--- src/rtl/cpu_types_pkg.sv ---
// Shared types and constants for the pipeline fetch stage.
//   word_t         : 32-bit machine word
//   fetch_state_t  : fetch FSM states (RUN, RPEND, HALT)
//   fetch_act_t    : what the fetch stage does with the IF/ID latch on the next edge
//   PC_STEP_DEFAULT, BUBBLE_INSTR : default PC increment and the bubble instruction word
//   word_align()   : clears the byte-offset bits of an address
//   sat_inc()      : saturating increment used by the optional perf counters
package cpu_types_pkg;

    typedef logic [31:0] word_t;

    localparam word_t PC_STEP_DEFAULT = 32'd4;
    localparam word_t BUBBLE_INSTR    = 32'h0000_0000;

    typedef enum logic [1:0] {
        RUN   = 2'b00,
        RPEND = 2'b01,
        HALT  = 2'b10
    } fetch_state_t;

    typedef enum logic [2:0] {
        ACT_HOLD   = 3'd0,  // PC and IF/ID keep their values
        ACT_REDIR  = 3'd1,  // redirect applied, IF/ID loads a bubble, flush asserted
        ACT_HALT   = 3'd2,  // halt committed, IF/ID loads a bubble
        ACT_BUBBLE = 3'd3,  // no instruction available (miss or halted), bubble
        ACT_FETCH  = 3'd4   // instruction accepted, PC advances
    } fetch_act_t;

    function automatic word_t word_align(input word_t addr);
        return addr & ~32'd3;
    endfunction

    function automatic word_t sat_inc(input word_t value);
        return (value == 32'hFFFF_FFFF) ? value : value + 32'd1;
    endfunction

endpackage

--- src/rtl/fetch_pc_reg.sv ---
// PC register, pending-redirect capture and next-PC selection for the fetch stage.
// Ports:
//   CLK, nRST          : clock and asynchronous active-low reset
//   pipe_en, stall     : global advance enable, load-use stall
//   redirect, redirect_pc : taken branch/jump and its target
//   halt_in, ihit      : decode holds halt, instruction memory hit
//   pc_o               : current PC
//   pc_plus_o          : PC + PC_STEP (wraps modulo 2^32)
//   state_o            : current fetch state
//   act_o              : action taken at the coming edge (drives IF/ID, flush, counters)
module fetch_pc_reg
    import cpu_types_pkg::*;
#(
    parameter word_t PC_INIT = 32'h0000_0000,
    parameter word_t PC_STEP = PC_STEP_DEFAULT
) (
    input  logic         CLK,
    input  logic         nRST,
    input  logic         pipe_en,
    input  logic         stall,
    input  logic         redirect,
    input  word_t        redirect_pc,
    input  logic         halt_in,
    input  logic         ihit,
    output word_t        pc_o,
    output word_t        pc_plus_o,
    output fetch_state_t state_o,
    output fetch_act_t   act_o
);

    fetch_state_t state_q, state_d;
    word_t        pc_q, pc_d;
    word_t        tgt_q, tgt_d;
    fetch_act_t   act_s;
    word_t        pc_plus_s;

    // Next-state, next-PC and action selection in priority order.
    always_comb begin
        state_d   = state_q;
        pc_d      = pc_q;
        tgt_d     = tgt_q;
        act_s     = ACT_HOLD;
        pc_plus_s = pc_q + PC_STEP;
        if (!pipe_en) begin
            // Only a running fetch can latch a redirect while the pipe is frozen.
            if (redirect && (state_q == RUN)) begin
                tgt_d   = word_align(redirect_pc);
                state_d = RPEND;
            end else begin
                state_d = state_q;
            end
        end else if (state_q == HALT) begin
            act_s = ACT_BUBBLE;
        end else if (redirect || (state_q == RPEND)) begin
            // A live redirect is newer than any captured target.
            pc_d    = redirect ? word_align(redirect_pc) : tgt_q;
            state_d = RUN;
            act_s   = ACT_REDIR;
        end else if (halt_in) begin
            state_d = HALT;
            act_s   = ACT_HALT;
        end else if (stall) begin
            act_s = ACT_HOLD;
        end else if (!ihit) begin
            act_s = ACT_BUBBLE;
        end else begin
            pc_d  = pc_plus_s;
            act_s = ACT_FETCH;
        end
    end

    // PC, pending target and fetch state registers.
    always_ff @(posedge CLK or negedge nRST) begin
        if (!nRST) begin
            state_q <= RUN;
            pc_q    <= PC_INIT;
            tgt_q   <= 32'h0000_0000;
        end else begin
            state_q <= state_d;
            pc_q    <= pc_d;
            tgt_q   <= tgt_d;
        end
    end

    assign pc_o      = pc_q;
    assign pc_plus_o = pc_plus_s;
    assign state_o   = state_q;
    assign act_o     = act_s;

endmodule

--- src/rtl/pipeline_fetch_stage.sv ---
// Instruction-fetch stage of the 5-stage MIPS pipeline: PC (via fetch_pc_reg),
// instruction-memory request, IF/ID latch and optional performance counters.
// Optional feature macro: FETCH_PERF_EN (fetch/bubble counters; tied to 0 when undefined).
// Ports:
//   CLK, nRST                 : clock, asynchronous active-low reset
//   pipe_en, stall            : global advance enable, load-use stall
//   redirect, redirect_pc     : taken branch/jump from a later stage
//   halt_in                   : decode holds a halt instruction
//   ihit, imemload            : instruction memory valid and data
//   imemREN, imemaddr         : instruction memory request
//   IF_Instr_OUT, IF_npc_OUT, IF_valid_OUT : IF/ID latch
//   flush                     : downstream latches load a bubble this edge
//   fetch_count, bubble_count : perf counters
module pipeline_fetch_stage
    import cpu_types_pkg::*;
#(
    parameter word_t PC_INIT = 32'h0000_0000,
    parameter word_t PC_STEP = PC_STEP_DEFAULT
) (
    input  logic        CLK,
    input  logic        nRST,
    input  logic        pipe_en,
    input  logic        stall,
    input  logic        redirect,
    input  logic [31:0] redirect_pc,
    input  logic        halt_in,
    input  logic        ihit,
    input  logic [31:0] imemload,
    output logic        imemREN,
    output logic [31:0] imemaddr,
    output logic [31:0] IF_Instr_OUT,
    output logic [31:0] IF_npc_OUT,
    output logic        IF_valid_OUT,
    output logic        flush,
    output logic [31:0] fetch_count,
    output logic [31:0] bubble_count
);

    word_t        pc_s;
    word_t        pc_plus_s;
    fetch_state_t state_s;
    fetch_act_t   act_s;
    logic         bubble_s;

    fetch_pc_reg #(
        .PC_INIT (PC_INIT),
        .PC_STEP (PC_STEP)
    ) u_pc (
        .CLK         (CLK),
        .nRST        (nRST),
        .pipe_en     (pipe_en),
        .stall       (stall),
        .redirect    (redirect),
        .redirect_pc (redirect_pc),
        .halt_in     (halt_in),
        .ihit        (ihit),
        .pc_o        (pc_s),
        .pc_plus_o   (pc_plus_s),
        .state_o     (state_s),
        .act_o       (act_s)
    );

    word_t instr_q, instr_d;
    word_t npc_q, npc_d;
    logic  valid_q, valid_d;

    // IF/ID latch next value: bubble, new instruction or hold.
    always_comb begin
        instr_d  = instr_q;
        npc_d    = npc_q;
        valid_d  = valid_q;
        bubble_s = 1'b0;
        case (act_s)
            ACT_REDIR, ACT_HALT, ACT_BUBBLE: begin
                instr_d  = BUBBLE_INSTR;
                npc_d    = 32'h0000_0000;
                valid_d  = 1'b0;
                bubble_s = 1'b1;
            end
            ACT_FETCH: begin
                instr_d = imemload;
                npc_d   = pc_plus_s;
                valid_d = 1'b1;
            end
            default: begin
                bubble_s = 1'b0;
            end
        endcase
    end

    // IF/ID latch registers.
    always_ff @(posedge CLK or negedge nRST) begin
        if (!nRST) begin
            instr_q <= BUBBLE_INSTR;
            npc_q   <= 32'h0000_0000;
            valid_q <= 1'b0;
        end else begin
            instr_q <= instr_d;
            npc_q   <= npc_d;
            valid_q <= valid_d;
        end
    end

    // Gating with nRST keeps the request and flush quiet while reset is held.
    assign imemREN      = nRST & (state_s != HALT);
    assign imemaddr     = pc_s;
    assign flush        = nRST & (act_s == ACT_REDIR);
    assign IF_Instr_OUT = instr_q;
    assign IF_npc_OUT   = npc_q;
    assign IF_valid_OUT = valid_q;

`ifdef FETCH_PERF_EN
    word_t fetch_cnt_q, fetch_cnt_d;
    word_t bubble_cnt_q, bubble_cnt_d;

    // Saturating event counters.
    always_comb begin
        fetch_cnt_d  = (act_s == ACT_FETCH) ? sat_inc(fetch_cnt_q) : fetch_cnt_q;
        bubble_cnt_d = bubble_s ? sat_inc(bubble_cnt_q) : bubble_cnt_q;
    end

    // Perf counter registers.
    always_ff @(posedge CLK or negedge nRST) begin
        if (!nRST) begin
            fetch_cnt_q  <= 32'h0000_0000;
            bubble_cnt_q <= 32'h0000_0000;
        end else begin
            fetch_cnt_q  <= fetch_cnt_d;
            bubble_cnt_q <= bubble_cnt_d;
        end
    end

    assign fetch_count  = fetch_cnt_q;
    assign bubble_count = bubble_cnt_q;
`else
    assign fetch_count  = 32'h0000_0000;
    assign bubble_count = 32'h0000_0000;
`endif

endmodule

--- config.mk ---
export PLATFORM = asap7
export DESIGN_NAME = pipeline_fetch_stage
export DESIGN_NICKNAME = d
export VERILOG_FILES = /design/src/rtl/cpu_types_pkg.sv /design/src/rtl/fetch_pc_reg.sv /design/src/rtl/pipeline_fetch_stage.sv
export SDC_FILE = /design/constraint.sdc
export NUM_CORES = 1
export LEC_CHECK = 0
export BUFFER_PORTS_ARGS = -buffer_cell BUFx2_ASAP7_75t_R
export CAP_MARGIN = 20
export CORE_MARGIN = 1.5
export CORE_UTILIZATION = 50
export CORNER = TC
export CTS_BUF_LIST = BUFx4_ASAP7_75t_R
export DETAILED_ROUTE_END_ITERATION = 8
export PLACE_DENSITY = 0.78
export SLEW_MARGIN = 20
export SYNTH_ARGS = -nofsm -noshare
export SYNTH_HDL_FRONTEND = slang
export SYNTH_SLANG_ARGS = --single-unit
--- constraint.sdc ---
# times in ps, capacitances in fF
create_clock -name CLK -period 610 [get_ports CLK]
set_input_delay 0 -clock CLK [delete_from_list [all_inputs] [get_ports CLK]]
set_output_delay 0 -clock CLK [all_outputs]
set_load 10 [all_outputs]
==> Word-level counts from Yosys, hierarchy flattened <==
Cells that the tools add are included.
{ "totals": {"ff_bits": 129, "elab_cells": 51, "output_inout_bits": 163, "input_bits": 71} }
{ "classes": {"addsub": 1, "n_bitwise": 4, "eq_ne": 11, "n_mux": 19, "reduce_logical": 10} }
{ "ops": {"columns": ["op", "count"], "rows": [
  ["32-bit two-way mux", 5],
  ["32-bit case mux with 2 select lines", 2],
  ["32-bit by 3-bit adder with 32-bit output (second input constant)", 1],
  ["3-bit two-way mux", 6],
  ["2-bit two-way mux", 5],
  ["3-bit by 2-bit == test with 1-bit output (second input constant)", 2],
  ["2-bit nonzero test", 3],
  ["5-bit AND reduction", 1],
  ["2-bit by 1-bit inequality test with 1-bit output (second input constant)", 2],
  ["2-bit inequality test (second input constant)", 2],
  ["3-bit by 1-bit == test with 1-bit output (second input constant)", 1],
  ["3-bit == test (second input constant)", 1],
  ["3-bit by 1-bit inequality test with 1-bit output (second input constant)", 1],
  ["3-bit AND reduction", 1],
  ["3-bit OR reduction", 1],
  ["1-bit AND", 2],
  ["2-bit by 1-bit == test with 1-bit output (second input constant)", 1],
  ["2-bit == test (second input constant)", 1],
  ["2-bit logical NOT", 1],
  ["1-bit NOT", 2],
  ["1-bit case mux with 2 select lines", 1],
  ["2-bit AND reduction", 1],
  ["1-bit logical AND", 1],
  ["1-bit logical OR", 1]
]} }

==> Depth between registers and ports, before layout <==
Gate-level depths: netlist (run 1).
{ "logic_depth": {"depth_word": 9, "mapped_depth": 8} }

==> Cells and area by module <==
A second synthesis (run 1) with hierarchy kept.
{ "hier_totals": {"hier_cells": 758, "area_unflattened_um2": 105.997} }
{ "by_module_without_submodules": {"columns": ["mod", "cells_each", "n_inst", "area_per_inst_um2", "seq_area_each_um2"], "rows": [
  ["fetch_pc_reg", 477, 1, 62.315, 23.503],
  ["pipeline_fetch_stage", 281, 1, 43.682, 24.640]
]} }

==> Worst setup path after synthesis (run 1) <==
OpenSTA, ideal clock, no wires.
{ "synth_timing": {"path_type": "register to register", "from": "reg u_pc.pc_q[2], in the netlist u_pc.pc_o[2]", "to": "reg u_pc.pc_q[30], in the netlist u_pc.pc_o[30]", "n_path_buf": 1, "synth_period_minus_slack_ps": 325.9, "arrival_time_ps": 297.9, "stages_incl_launch_ff": 7, "path_slack_ps": 284.1, "cell_sequence": "DFFASRHQNx1 -> OR5x1 -> OR3x1 -> BUFx2 -> OR5x1 -> AO21x1 -> OAI21x1"} }
{ "synth_between": {"elab_chain_cells": 5} }
{ "synth_rtl": {"columns": ["item", "line_no", "text"], "rows": [
  ["start: declaration", "fetch_pc_reg.sv:32", "word_t pc_q, pc_d;"],
  ["start signal: assignment", "fetch_pc_reg.sv:80", "pc_q <= pc_d;"],
  ["32-bit by 3-bit adder with 32-bit output", "fetch_pc_reg.sv:43", "pc_plus_s = pc_q + PC_STEP;"],
  ["32-bit two-way mux", "fetch_pc_reg.sv:64", "end else if (!ihit) begin"],
  ["32-bit two-way mux", "fetch_pc_reg.sv:62", "end else if (stall) begin"],
  ["32-bit two-way mux", "fetch_pc_reg.sv:59", "end else if (halt_in) begin"],
  ["32-bit two-way mux", "fetch_pc_reg.sv:54", "end else if (redirect || (state_q == RPEND)) begin"]
]} }
Every way passes these cells. The select of a mux whose other input is x is not followed.
A chain may end at the register's enable or synchronous reset.

==> Worst setup path in the final report (run 1) <==
{ "layout_timing": {"from": "reg u_pc.state_q[0], in the netlist u_pc.state_o[0]", "to": "reg instr_q[20], in the netlist IF_Instr_OUT[20]"} }
{ "layout_between": {"elab_chain_cells": 8} }
{ "layout_rtl": {"columns": ["item", "line_no", "text"], "rows": [
  ["start: declaration", "fetch_pc_reg.sv:31", "fetch_state_t state_q, state_d;"],
  ["start signal: assignment", "fetch_pc_reg.sv:79", "state_q <= state_d;"],
  ["2-bit by 1-bit == test with 1-bit output", "fetch_pc_reg.sv:54", null],
  ["1-bit logical OR", "fetch_pc_reg.sv:54", null],
  ["3-bit two-way mux", "fetch_pc_reg.sv:54", null],
  ["3-bit two-way mux *", "fetch_pc_reg.sv:52", "end else if (state_q == HALT) begin"],
  ["3-bit two-way mux *", "fetch_pc_reg.sv:44", "if (!pipe_en) begin"],
  ["3-bit by 1-bit == test with 1-bit output / 3-bit by 2-bit == test with 1-bit output (equally long branches)", null, null],
  ["3-bit OR reduction", null, null],
  ["32-bit case mux with 2 select lines / 2-bit nonzero test (equally long branches)", null, null],
  ["end signal: assignment", "pipeline_fetch_stage.sv:98", "instr_q <= instr_d;"],
  ["end: declaration", "pipeline_fetch_stage.sv:63", "word_t instr_q, instr_d;"]
]} }
Every way passes the cells marked *; elsewhere a longest branch is shown, timed or not.

==> results of run 1 <==
report_power, final:
group          leakage (µW)  internal (µW)  switching (µW)  total, µW
Sequential           0.0200            254            61.4        316
Clock               0.00339           60.2            99.9        160
Combinational        0.0721            151             244        395
Total                0.0955            465             406        871
layout make-up:
cell class	instances	area share, %
inverter	130	4.179
multi-input combinational	335	27.36
tie	193	6.188
clock buffer	17	1.272
sequential	125	34.73
tap	102	2.180
clock inverter	15	0.8870
timing repair buffer	431	23.20
repair_timing:
item	CTS	global route
hold buffers	218	43
setup buffers	0	0
hold endpoints to repair	220	44
state kept, by name (all words and copies together) (netlist names):
| signal | count |
|---|---|
| u_pc.state_o | 2 |
| IF_valid_OUT | 1 |
| u_pc.pc_o | 30 |
| IF_npc_OUT | 30 |
| u_pc.tgt_q | 30 |
| IF_Instr_OUT | 32 |
cells in the mapped netlist:
cell	n	area [µm²]
OR2x2	12	1.050
AO21x1	52	4.549
OA21x2	14	1.429
NAND2x1	18	1.575
OR4x2	1	0.1166
AND4x1	2	0.2041
MAJx2	1	0.1312
AO32x1	53	6.182
AND3x1	4	0.3499
XOR2x2	2	0.3208
INVx1	129	5.642
TIEHIx1	1	0.04374
AOI221x1	5	1.021
BUFx6f	1	0.1458
AO222x2	7	1.225
BUFx2	115	8.384
OA31x2	3	0.6561
XNOR2x2	4	0.6415
INVx2	1	0.05832
XNOR2x1	1	0.1750
AO22x1	13	1.706
BUFx3	3	0.2624
OR4x1	12	1.225
OA22x2	1	0.1458
AOI22x1	14	2.041
AOI21x1	2	0.2333
AND2x2	9	0.7873
DFFASRHQNx1	125	47.39
OR3x1	17	1.487
OA211x2	4	0.4666
OAI22x1	14	2.041
NOR2x1	40	3.499
OR5x1	4	0.4666
AO221x1	6	0.8748
OAI21x1	12	1.400
AOI211x1	2	0.3499
TIELOx1	1	0.04374
NAND3x1	2	0.3208
NOR3x1	4	0.6415
how the worst max path moves through the flow:
stage / start / endpoint / slack [ps] / cells after the start
2_1_floorplan: u_pc.pc_o[2]$_DFFE_PN0P_ / u_pc.pc_o[30]$_DFFE_PN0P_ / 284 / 6
3_3_place_gp: redirect / u_pc.pc_o[25]$_DFFE_PN0P_ / 190 / 7
3_5_place_dp: redirect / u_pc.pc_o[25]$_DFFE_PN0P_ / 190 / 7
4_1_cts: u_pc.state_o[0]$_DFFE_PN0P_ / IF_Instr_OUT[26]$_DFFE_PN0P_ / 172 / 8
5_1_grt: u_pc.state_o[0]$_DFFE_PN0P_ / IF_Instr_OUT[22]$_DFFE_PN0P_ / 153 / 8
6_report: u_pc.state_o[0]$_DFFE_PN0P_ / IF_Instr_OUT[20]$_DFFE_PN0P_ / 162 / 8
layer usage:
| layer | global-route usage [%] | vias to the layer above | share of wire (%) |
|---|---|---|---|
| M2 | 24.17 | 4642 | 31 |
| M5 | 3.171 | 0 | 4.9 |
| M4 | 3.712 | 165 | 14 |
| M6 | 0 | 0 | 0 |
| M7 | 0 | - | 0 |
| M1 | - | 3215 | - |
| M3 | 22.14 | 803 | 50 |
placed cells by master (no fill, tap or decap), types with 6 or more instances in the layout:
master / instances
AND2x2: 9
AO21x1: 52
AO221x1: 6
AO222x2: 7
AO22x1: 13
AO32x1: 52
AOI22x1: 14
BUFx2: 423
BUFx3: 6
BUFx4: 17
DFFASRHQNx1: 125
INVx1: 129
NAND2x1: 18
NOR2x1: 40
OA21x2: 14
OAI21x1: 12
OAI22x1: 14
OR2x2: 12
OR3x1: 17
OR4x1: 12
TIEHIx1: 125
TIELOx1: 68
cells by family after synthesis:
family          after synthesis
other cells                   2
compound gates              202
simple gates                125
xor+xnor                      7
fa+ha+maj                     1
buf+inv                     249
flops                       125
worst reg2reg max path, delay by kind of cell, from the launching register on:
kind	cells	stage delay, ps
buf+inv	4	153
simple gates	2	116
compound gates	2	88
flops	1	75
metrics by stage:
step	utilization [%]	total power, µW	instance area [µm²]	hold slack, ps	instances
after floorplan	-	611.4	107.6	-21.16	902
after global placement	59.20	663.6	114.5	-1.691	1055
after global routing	70.57	897.9	136.4	1.396	1348
final	70.57	871.0	136.4	5.738	1348
after detailed placement	59.20	666.0	114.5	-1.407	1055
after CTS	68.94	863.0	133.3	-7.945	1305
==> impl_metrics.env, run 1 <==
export IMPL_die_area_um2=292.1
export IMPL_start_kind="flip-flop"
export IMPL_core_rowCount=51
export IMPL_fin_setup_tns_ps=0
export IMPL_antennaDiodeCount=0
export IMPL_crit_arrival_ps=507
export IMPL_nNetsFinal=1304
export IMPL_cts_tree="done"
export IMPL_wl_m3_mm=1.402
export IMPL_cts_buffer_depth=2
export IMPL_netlist_instances=711
export IMPL_htreeDepth=4
export IMPL_max_freq_ghz=2.233
export IMPL_slew_headroom_pct=26.01
export IMPL_clkSinkCount=125
export IMPL_grt_pass1_wl_mm=4.050
export IMPL_path_buf_inv=4
export IMPL_r2r_slack_ps=162
export IMPL_drv_cap=0
export IMPL_wl_m2_um=879
export IMPL_worstPathRequired_ps=669
export IMPL_die_x_um=17.09
export IMPL_finalHoldViolations=0
export IMPL_yosysSeqAreaShare_pct=47.73
export IMPL_hold_depth=5
export IMPL_vdd_ir_drop_max_mv=2.160
export IMPL_port_buffers=163
export IMPL_critical_path_top_delay_family="buffers and inverters"
export IMPL_synth_simple_area_share_pct=11.81
export IMPL_gp_congestion=0.5473
export IMPL_crit_path_end_kind="flip-flop"
export IMPL_place_ws_ps=190.2
export IMPL_rr_worst_depth=8
export IMPL_drt_total_wl_mm=2.816
export IMPL_vias=8825
export IMPL_wl_m4_um=397
export IMPL_critical_path_class="reg -> reg"
export IMPL_synth_xor_area_share_pct=1.146
export IMPL_ys_seq_elements=125
export IMPL_grt_pass1_vias=7834
export IMPL_power_leakage_uw=0.09551
export IMPL_wl_per_cell_um=2.089
export IMPL_status="finished clean"
export IMPL_synth_distinct_cells=39
export IMPL_vias_per_cell=6.547
export IMPL_synthAdderAreaFrac_pct=0.1322
export IMPL_setup_slack_ps=162.2
export IMPL_firstDrtPassIters=4
export IMPL_max_stage_delay_ps=93
export IMPL_cp_slowest_cell="NOR2x1"
export IMPL_crit_path_cell_trace="INVx1 -> OA211x2 -> AND3x1 -> BUFx3 -> NOR2x1 -> BUFx3 -> AO32x1 -> BUFx2"
export IMPL_drv_slew=0
export IMPL_r2r_start="u_pc.state_o[0]$_DFFE_PN0P_"
export IMPL_area_growth_pct=37.42
export IMPL_place_hpwl_mm=1.744
export IMPL_worstPathMaxFanout=29
export IMPL_cts_root_buf="BUFx4"
export IMPL_fp_coreArea_um2=193.3
export IMPL_grt_ovfl_total=0
export IMPL_hold_path_startpoint="halt_in"
export IMPL_grt_max_degree=121
export IMPL_rsz0062_at_grt="no"
export IMPL_synth_area_um2=99.28
export IMPL_ctsResizeCount=0
export IMPL_powerDensity_mw_per_mm2=6384
export IMPL_synth_comb_area_leader="compound AO/OA/AOI/OAI gates"
export IMPL_skew_ps=5.007
export IMPL_multi_input_area_um2=37.32
export IMPL_reg2reg_to="IF_Instr_OUT[20]$_DFFE_PN0P_"
export IMPL_drtAntennaViolNets=0
export IMPL_critPathMostFrequentCell="BUFx3"
export IMPL_io_pins=234
export IMPL_seqCellArea_um2=47.39
export IMPL_drt_initial_drc_count=155
export IMPL_die_h_um=17.09
export IMPL_yosys_warnings=1
export IMPL_start_util_pct=51.35
export IMPL_period_minus_slack_ps=447.8
export IMPL_track_usage_pct=10.88
export IMPL_synth_compound_area_share_pct=24.50
export IMPL_drc=0
export IMPL_min_to="u_pc.state_o[1]$_DFFE_PN0P_"
export IMPL_avgSynthCellArea_um2=0.1396
export IMPL_clk_latency_ps=75
export IMPL_period_share_pct=73.40
export IMPL_cts_buffers=17
export IMPL_tightest_slew_ps=236.8
export IMPL_drive_gt1_share_pct=41.97
export IMPL_clk_pin_slew_worst_paths_ps=23
export IMPL_hp_class="in -> reg"
export IMPL_n_fill_cell=934
export IMPL_setup_viol=0
(Power assumes the default switching activity.)
==> inputs of run 2 (changes only) <==
--- a/config.mk
+++ b/config.mk
@@ -8,11 +8,11 @@
 export BUFFER_PORTS_ARGS = -buffer_cell BUFx2_ASAP7_75t_R
 export CAP_MARGIN = 20
 export CORE_MARGIN = 1.5
-export CORE_UTILIZATION = 50
+export CORE_UTILIZATION = 49
 export CORNER = TC
 export CTS_BUF_LIST = BUFx4_ASAP7_75t_R
 export DETAILED_ROUTE_END_ITERATION = 8
-export PLACE_DENSITY = 0.78
+export PLACE_DENSITY = 0.8
 export SLEW_MARGIN = 20
 export SYNTH_ARGS = -nofsm -noshare
 export SYNTH_HDL_FRONTEND = slang
==> constraint.sdc (replaced) <==
# times in ps, capacitances in fF
create_clock -name CLK -period 380 [get_ports CLK]
set_input_delay 0 -clock CLK [delete_from_list [all_inputs] [get_ports CLK]]
set_output_delay 0 -clock CLK [all_outputs]
set_load 10 [all_outputs]
==> run 2 against run 1 <==
Clock skew up 0.73 ps; flip-flop and latch count unchanged; sequential share of layout area down 0.73 points; routed wire length up 1.5%; global-route usage about the same; non-clock buffer count up 26; clock power up 61%; via count up 0.29%; utilization down 0.68 points; count of clock-buffer cells in the layout unchanged; worst hold slack worse by 3.5 ps; critical path type unchanged.
==> impl_metrics.env, run 2 (synthesized netlist as in run 1, its figures left out) <==
export IMPL_status="finished clean"
export IMPL_placed_cells=1076
export IMPL_cts_buffer_depth=2
export IMPL_clk_latency_ps=75
export IMPL_r2r_start="u_pc.state_o[1]$_DFFE_PN0P_"
export IMPL_area_growth_pct=40.37
export IMPL_cts_tree="done"
export IMPL_largest_reg_flops=32
export IMPL_reg2reg_to="IF_Instr_OUT[9]$_DFFE_PN0P_"
export IMPL_hp_class="in -> async"
export IMPL_drt_total_wl_mm=2.857
export IMPL_vdd_ir_drop_max_mv=3.771
export IMPL_gp_congestion=0.5589
export IMPL_crit_path_end_kind="flip-flop"
export IMPL_slew_headroom_pct=54.66
export IMPL_powerDensity_mw_per_mm2=10170
export IMPL_setup_slack_ps=20.89
export IMPL_start_util_pct=49.79
export IMPL_die_h_um=17.23
export IMPL_fp_coreArea_um2=199.4
export IMPL_crit_arrival_ps=418
export IMPL_power_leakage_uw=0.1007
export IMPL_setup_viol=0
export IMPL_skew_ps=5.741
export IMPL_drc=0
export IMPL_worstPathRequired_ps=439
export IMPL_tightest_slew_ps=145.1
export IMPL_final_common_cell="BUFx2"
export IMPL_grt_pass1_wl_mm=4.191
export IMPL_core_rowCount=52
export IMPL_htreeDepth=4
export IMPL_layout_common_cells="426 x BUFx2, 129 x INVx1, 125 x DFFASRHQNx1, 125 x TIEHIx1, 68 x TIELOx1"
export IMPL_vias=8851
export IMPL_nNetsFinal=1330
export IMPL_crit_start="u_pc.state_o[1]$_DFFE_PN0P_"
export IMPL_clkSinkCount=125
export IMPL_worstPathMaxFanout=22
export IMPL_grt_max_degree=66
export IMPL_fin_setup_tns_ps=0
export IMPL_die_area_um2=297.0
export IMPL_ctsResizeCount=0
export IMPL_vias_per_cell=6.432
export IMPL_track_usage_pct=10.91
export IMPL_cts_buffers=17
export IMPL_fin_util_pct=69.89
export IMPL_period_minus_slack_ps=359.1
export IMPL_drtAntennaViolNets=0
export IMPL_max_freq_ghz=2.785
export IMPL_die_x_um=17.23
export IMPL_antennaDiodeCount=0
export IMPL_finalHoldViolations=0
export IMPL_io_pins=234
export IMPL_period_share_pct=94.50
export IMPL_drive_gt1_share_pct=43.16
export IMPL_wl_per_cell_um=2.076
export IMPL_n_fill_cell=997
export IMPL_r2r_slack_ps=21
export IMPL_critical_path_class="reg -> reg"
export IMPL_cts_root_buf="BUFx4"
export IMPL_clk_pin_slew_worst_paths_ps=24
export IMPL_drt_initial_drc_count=220
export IMPL_drv_slew=0
export IMPL_firstDrtPassIters=4
export IMPL_grt_ovfl_total=0
export IMPL_place_hpwl_mm=1.810
export IMPL_start_kind="flip-flop"
export IMPL_port_buffers=163
export IMPL_grt_pass1_vias=7983
export IMPL_fin_cells=1376
export IMPL_rr_worst_depth=8
export IMPL_drv_cap=0
export IMPL_place_ws_ps=34.15
export IMPL_rsz0062_at_grt="no"
-- run 2: changes by cell type in the layout (fill, tap and decap cells not counted), sizes merged --
cell,change
BUF,+26
-- run 2: through the flow --
stage | cell area [µm²] | total power (µW) | hold WS [ps]
4_1_cts | 135.6 | 1400 | -7.380
2_1_floorplan | 107.6 | 981.5 | -21.16
3_5_place_dp | 116.4 | 1086 | 26.39
3_3_place_gp | 116.4 | 1080 | 26.17
5_1_grt | 139.4 | 1459 | 2.071
6_report | 139.4 | 1417 | 2.224
-- run 2: area by class of cell --
class / count / area [µm²] / share of cell area [%]
tap: 104 / 3.033 / 2.176
sequential: 125 / 47.39 / 34.00
clock inverter: 15 / 1.225 / 0.8788
clock buffer: 17 / 1.735 / 1.245
multi-input combinational: 335 / 37.32 / 26.78
inverter: 130 / 5.701 / 4.091
tie: 193 / 8.442 / 6.058
timing repair buffer: 457 / 34.51 / 24.76
-- run 2: worst max-delay path by stage --
| stage | to | slack (ps) | cells after the start |
|---|---|---|---|
| CTS | IF_Instr_OUT[4]$_DFFE_PN0P_ | 14 | 8 |
| global placement | u_pc.pc_o[31]$_DFFE_PN0P_ | 39 | 5 |
| floorplan | u_pc.pc_o[30]$_DFFE_PN0P_ | 54 | 6 |
| global route | IF_Instr_OUT[5]$_DFFE_PN0P_ | 15 | 6 |
| finish | IF_Instr_OUT[9]$_DFFE_PN0P_ | 21 | 8 |
| detailed placement | IF_npc_OUT[17]$_DFFE_PN0P_ | 34 | 6 |
-- run 2: worst max-delay path, stage by stage, from the launching register on --
cell	delay, ps
DFFASRHQNx1	80
XOR2x2	38
OR4x1	37
BUFx2	20
AND2x2	22
NOR2x1	46
BUFx6f	40
AO32x1	33
BUFx2	20
-- run 2: what timing repair did --
item / in CTS / in global routing
endpoints found under the hold margin: 145 / 42
hold buffers: 222 / 42
setup endpoints to repair: 0 / 1
setup buffers: 0 / 2
-- run 2: report_power, final --
part	switching [µW]	internal, µW	total, µW
Clock	160	97.3	258
Combinational	413	256	669
Sequential	83.0	408	491
-- run 2: per-layer routing --
layer | vias to the layer above | track usage, % | routed length, µm
M1 | 3266 | - | -
M2 | 4629 | 24.15 | 889
M3 | 790 | 22.91 | 1488
M4 | 166 | 2.930 | 358
M5 | 0 | 3.091 | 120
M6 | 0 | 0 | 0
M7 | - | 0 | 0
==> inputs of run 3 (changes only) <==
--- a/config.mk
+++ b/config.mk
@@ -7,7 +7,7 @@
 export LEC_CHECK = 0
 export BUFFER_PORTS_ARGS = -buffer_cell BUFx2_ASAP7_75t_R
 export CAP_MARGIN = 20
-export CORE_MARGIN = 1.5
+export CORE_MARGIN = 1
 export CORE_UTILIZATION = 49
 export CORNER = TC
 export CTS_BUF_LIST = BUFx4_ASAP7_75t_R
==> run 3 against run 2 <==
Die area decreased by 11%; worst hold slack improved by 2.7 ps; global-route usage increased by 0.66 points; clock power increased by 5%; cell area about the same; count of clock-buffer cells in the layout unchanged; fmax decreased by 1.6%; utilization about the same; via count increased by 0.37%.
==> impl_metrics.env, run 3 (synthesized netlist as in run 1, its figures left out) <==
export IMPL_status="finished clean"
export IMPL_finalHoldViolations=0
export IMPL_r2r_slack_ps=15
export IMPL_place_hpwl_mm=1.705
export IMPL_die_x_um=16.23
export IMPL_setup_viol=0
export IMPL_power_leakage_uw=0.1006
export IMPL_ctsResizeCount=0
export IMPL_fp_coreArea_um2=199.4
export IMPL_gp_congestion=0.5520
export IMPL_drv_slew=0
export IMPL_track_usage_pct=11.57
export IMPL_clk_latency_ps=75
export IMPL_hold_path_startpoint="halt_in"
export IMPL_clk_pin_slew_worst_paths_ps=24
export IMPL_firstDrtPassIters=4
export IMPL_drive_gt1_share_pct=43.12
export IMPL_setup_slack_ps=15.12
export IMPL_htreeDepth=4
export IMPL_die_h_um=16.23
export IMPL_max_stage_delay_ps=80
export IMPL_rr_worst_depth=6
export IMPL_critical_path_top_delay_family="compound AO/OA/AOI/OAI gates"
export IMPL_powerDensity_mw_per_mm2=10310
export IMPL_p_total_uw=1438
export IMPL_start_util_pct=49.79
export IMPL_crit_arrival_ps=437
export IMPL_rsz0062_at_grt="no"
export IMPL_max_freq_ghz=2.741
export IMPL_die_area_um2=263.5
export IMPL_reg2reg_to="IF_Instr_OUT[10]$_DFFE_PN0P_"
export IMPL_antennaDiodeCount=0
export IMPL_fin_setup_tns_ps=0
export IMPL_drtAntennaViolNets=0
export IMPL_crit_path_cell_trace="INVx1 -> OA211x2 -> AO32x2 -> BUFx3 -> AO32x1 -> BUFx2"
export IMPL_vias=8884
export IMPL_io_pins=234
export IMPL_grt_ovfl_total=0
export IMPL_skew_ps=4.762
export IMPL_largest_reg_flops=32
export IMPL_clkSinkCount=125
export IMPL_vias_per_cell=6.461
export IMPL_final_common_cell="BUFx2"
export IMPL_grt_max_degree=92
export IMPL_vdd_ir_drop_max_mv=3.494
export IMPL_nNetsFinal=1329
export IMPL_tightest_slew_ps=190.5
export IMPL_cts_tree="done"
export IMPL_port_buffers=163
export IMPL_cp_slowest_cell="AO32x2"
export IMPL_wl_per_cell_um=1.967
export IMPL_drt_total_wl_mm=2.704
export IMPL_drt_initial_drc_count=264
export IMPL_layout_common_cells="425 x BUFx2, 129 x INVx1, 125 x DFFASRHQNx1, 125 x TIEHIx1, 68 x TIELOx1"
export IMPL_slew_headroom_pct=40.45
export IMPL_place_ws_ps=32.54
export IMPL_period_share_pct=96.02
export IMPL_r2r_start="u_pc.state_o[0]$_DFFE_PN0P_"
export IMPL_critical_path_class="reg -> reg"
export IMPL_crit_path_end_kind="flip-flop"
export IMPL_hold_depth=5
export IMPL_hp_class="in -> reg"
export IMPL_grt_pass1_wl_mm=3.941
export IMPL_drv_cap=0
export IMPL_worstPathRequired_ps=452
export IMPL_grt_pass1_vias=8051
export IMPL_area_growth_pct=40.43
export IMPL_core_rowCount=52
export IMPL_path_buf_inv=3
export IMPL_period_minus_slack_ps=364.9
export IMPL_drc=0
export IMPL_cts_buffer_depth=2
export IMPL_cts_root_buf="BUFx4"
export IMPL_min_to="u_pc.state_o[1]$_DFFE_PN0P_"
export IMPL_worstPathMaxFanout=21
export IMPL_cts_buffers=17
export IMPL_start_kind="flip-flop"
## run 3: changes by cell type in the layout (fill, tap and decap cells not counted), sizes merged
cell	before	now
BUF	474	473
CKINVDC	0	1
INV	145	144
## run 3: area by class of cell
type,instances,area [µm²]
clock inverters,15,1.618
flip-flops and latches,125,47.39
multi-input cells,335,37.32
fillers,1010,59.98
inverters,130,5.701
repair buffers,456,34.18
clock buffers,17,1.735
tie cells,193,8.442
well taps,104,3.033
## run 3: worst max-delay path by stage
stage                                 from                            to  slack [ps]  depth (start not counted)
2_1_floorplan     u_pc.pc_o[2]$_DFFE_PN0P_     u_pc.pc_o[30]$_DFFE_PN0P_          54                          6
3_5_place_dp      u_pc.pc_o[4]$_DFFE_PN0P_    IF_npc_OUT[23]$_DFFE_PN0P_          33                          6
6_report       u_pc.state_o[0]$_DFFE_PN0P_  IF_Instr_OUT[10]$_DFFE_PN0P_          15                          6
4_1_cts        u_pc.state_o[1]$_DFFE_PN0P_   IF_Instr_OUT[4]$_DFFE_PN0P_          12                          8
3_3_place_gp      u_pc.pc_o[4]$_DFFE_PN0P_    IF_npc_OUT[23]$_DFFE_PN0P_          34                          6
5_1_grt        u_pc.state_o[0]$_DFFE_PN0P_  IF_Instr_OUT[30]$_DFFE_PN0P_           8                          6
## run 3: worst reg2reg max path, stage delays in order, from the launching register on
cell         delay (ps)
DFFASRHQNx1          75
INVx1                33
OA211x2              49
AO32x2               80
BUFx3                54
AO32x1               50
BUFx2                21
## run 3: metal layers
layer  global-route usage, %  wire length [µm]
M2                     24.65               833
M3                     24.19              1378
M4                     3.810               361
M5                     3.894               130
M6                         0                 0
M7                         0                 0
## run 3: what timing repair did
action / in CTS / in global routing
hold buffers: 223 / 40
hold endpoints to repair: 129 / 41
endpoints found under the setup margin: 0 / 7
setup buffers: 0 / 2
## run 3: per-stage QoR
step	util [%]	cells	hold slack, ps	instance area (µm²)
finish	69.92	1375	4.875	139.4
global route	69.92	1375	1.232	139.4
CTS	68.37	1333	-8.421	136.3
detailed placement	58.53	1078	20.99	116.7
global placement	58.53	1078	20.71	116.7
floorplan	-	902	-21.16	107.6
## run 3: where the power goes
group          leakage (µW)  total, µW  switching (µW)  internal [µW]
logic                0.0768        686             423            263
registers            0.0200        481            73.7            408
clock network       0.00373        270             168            102
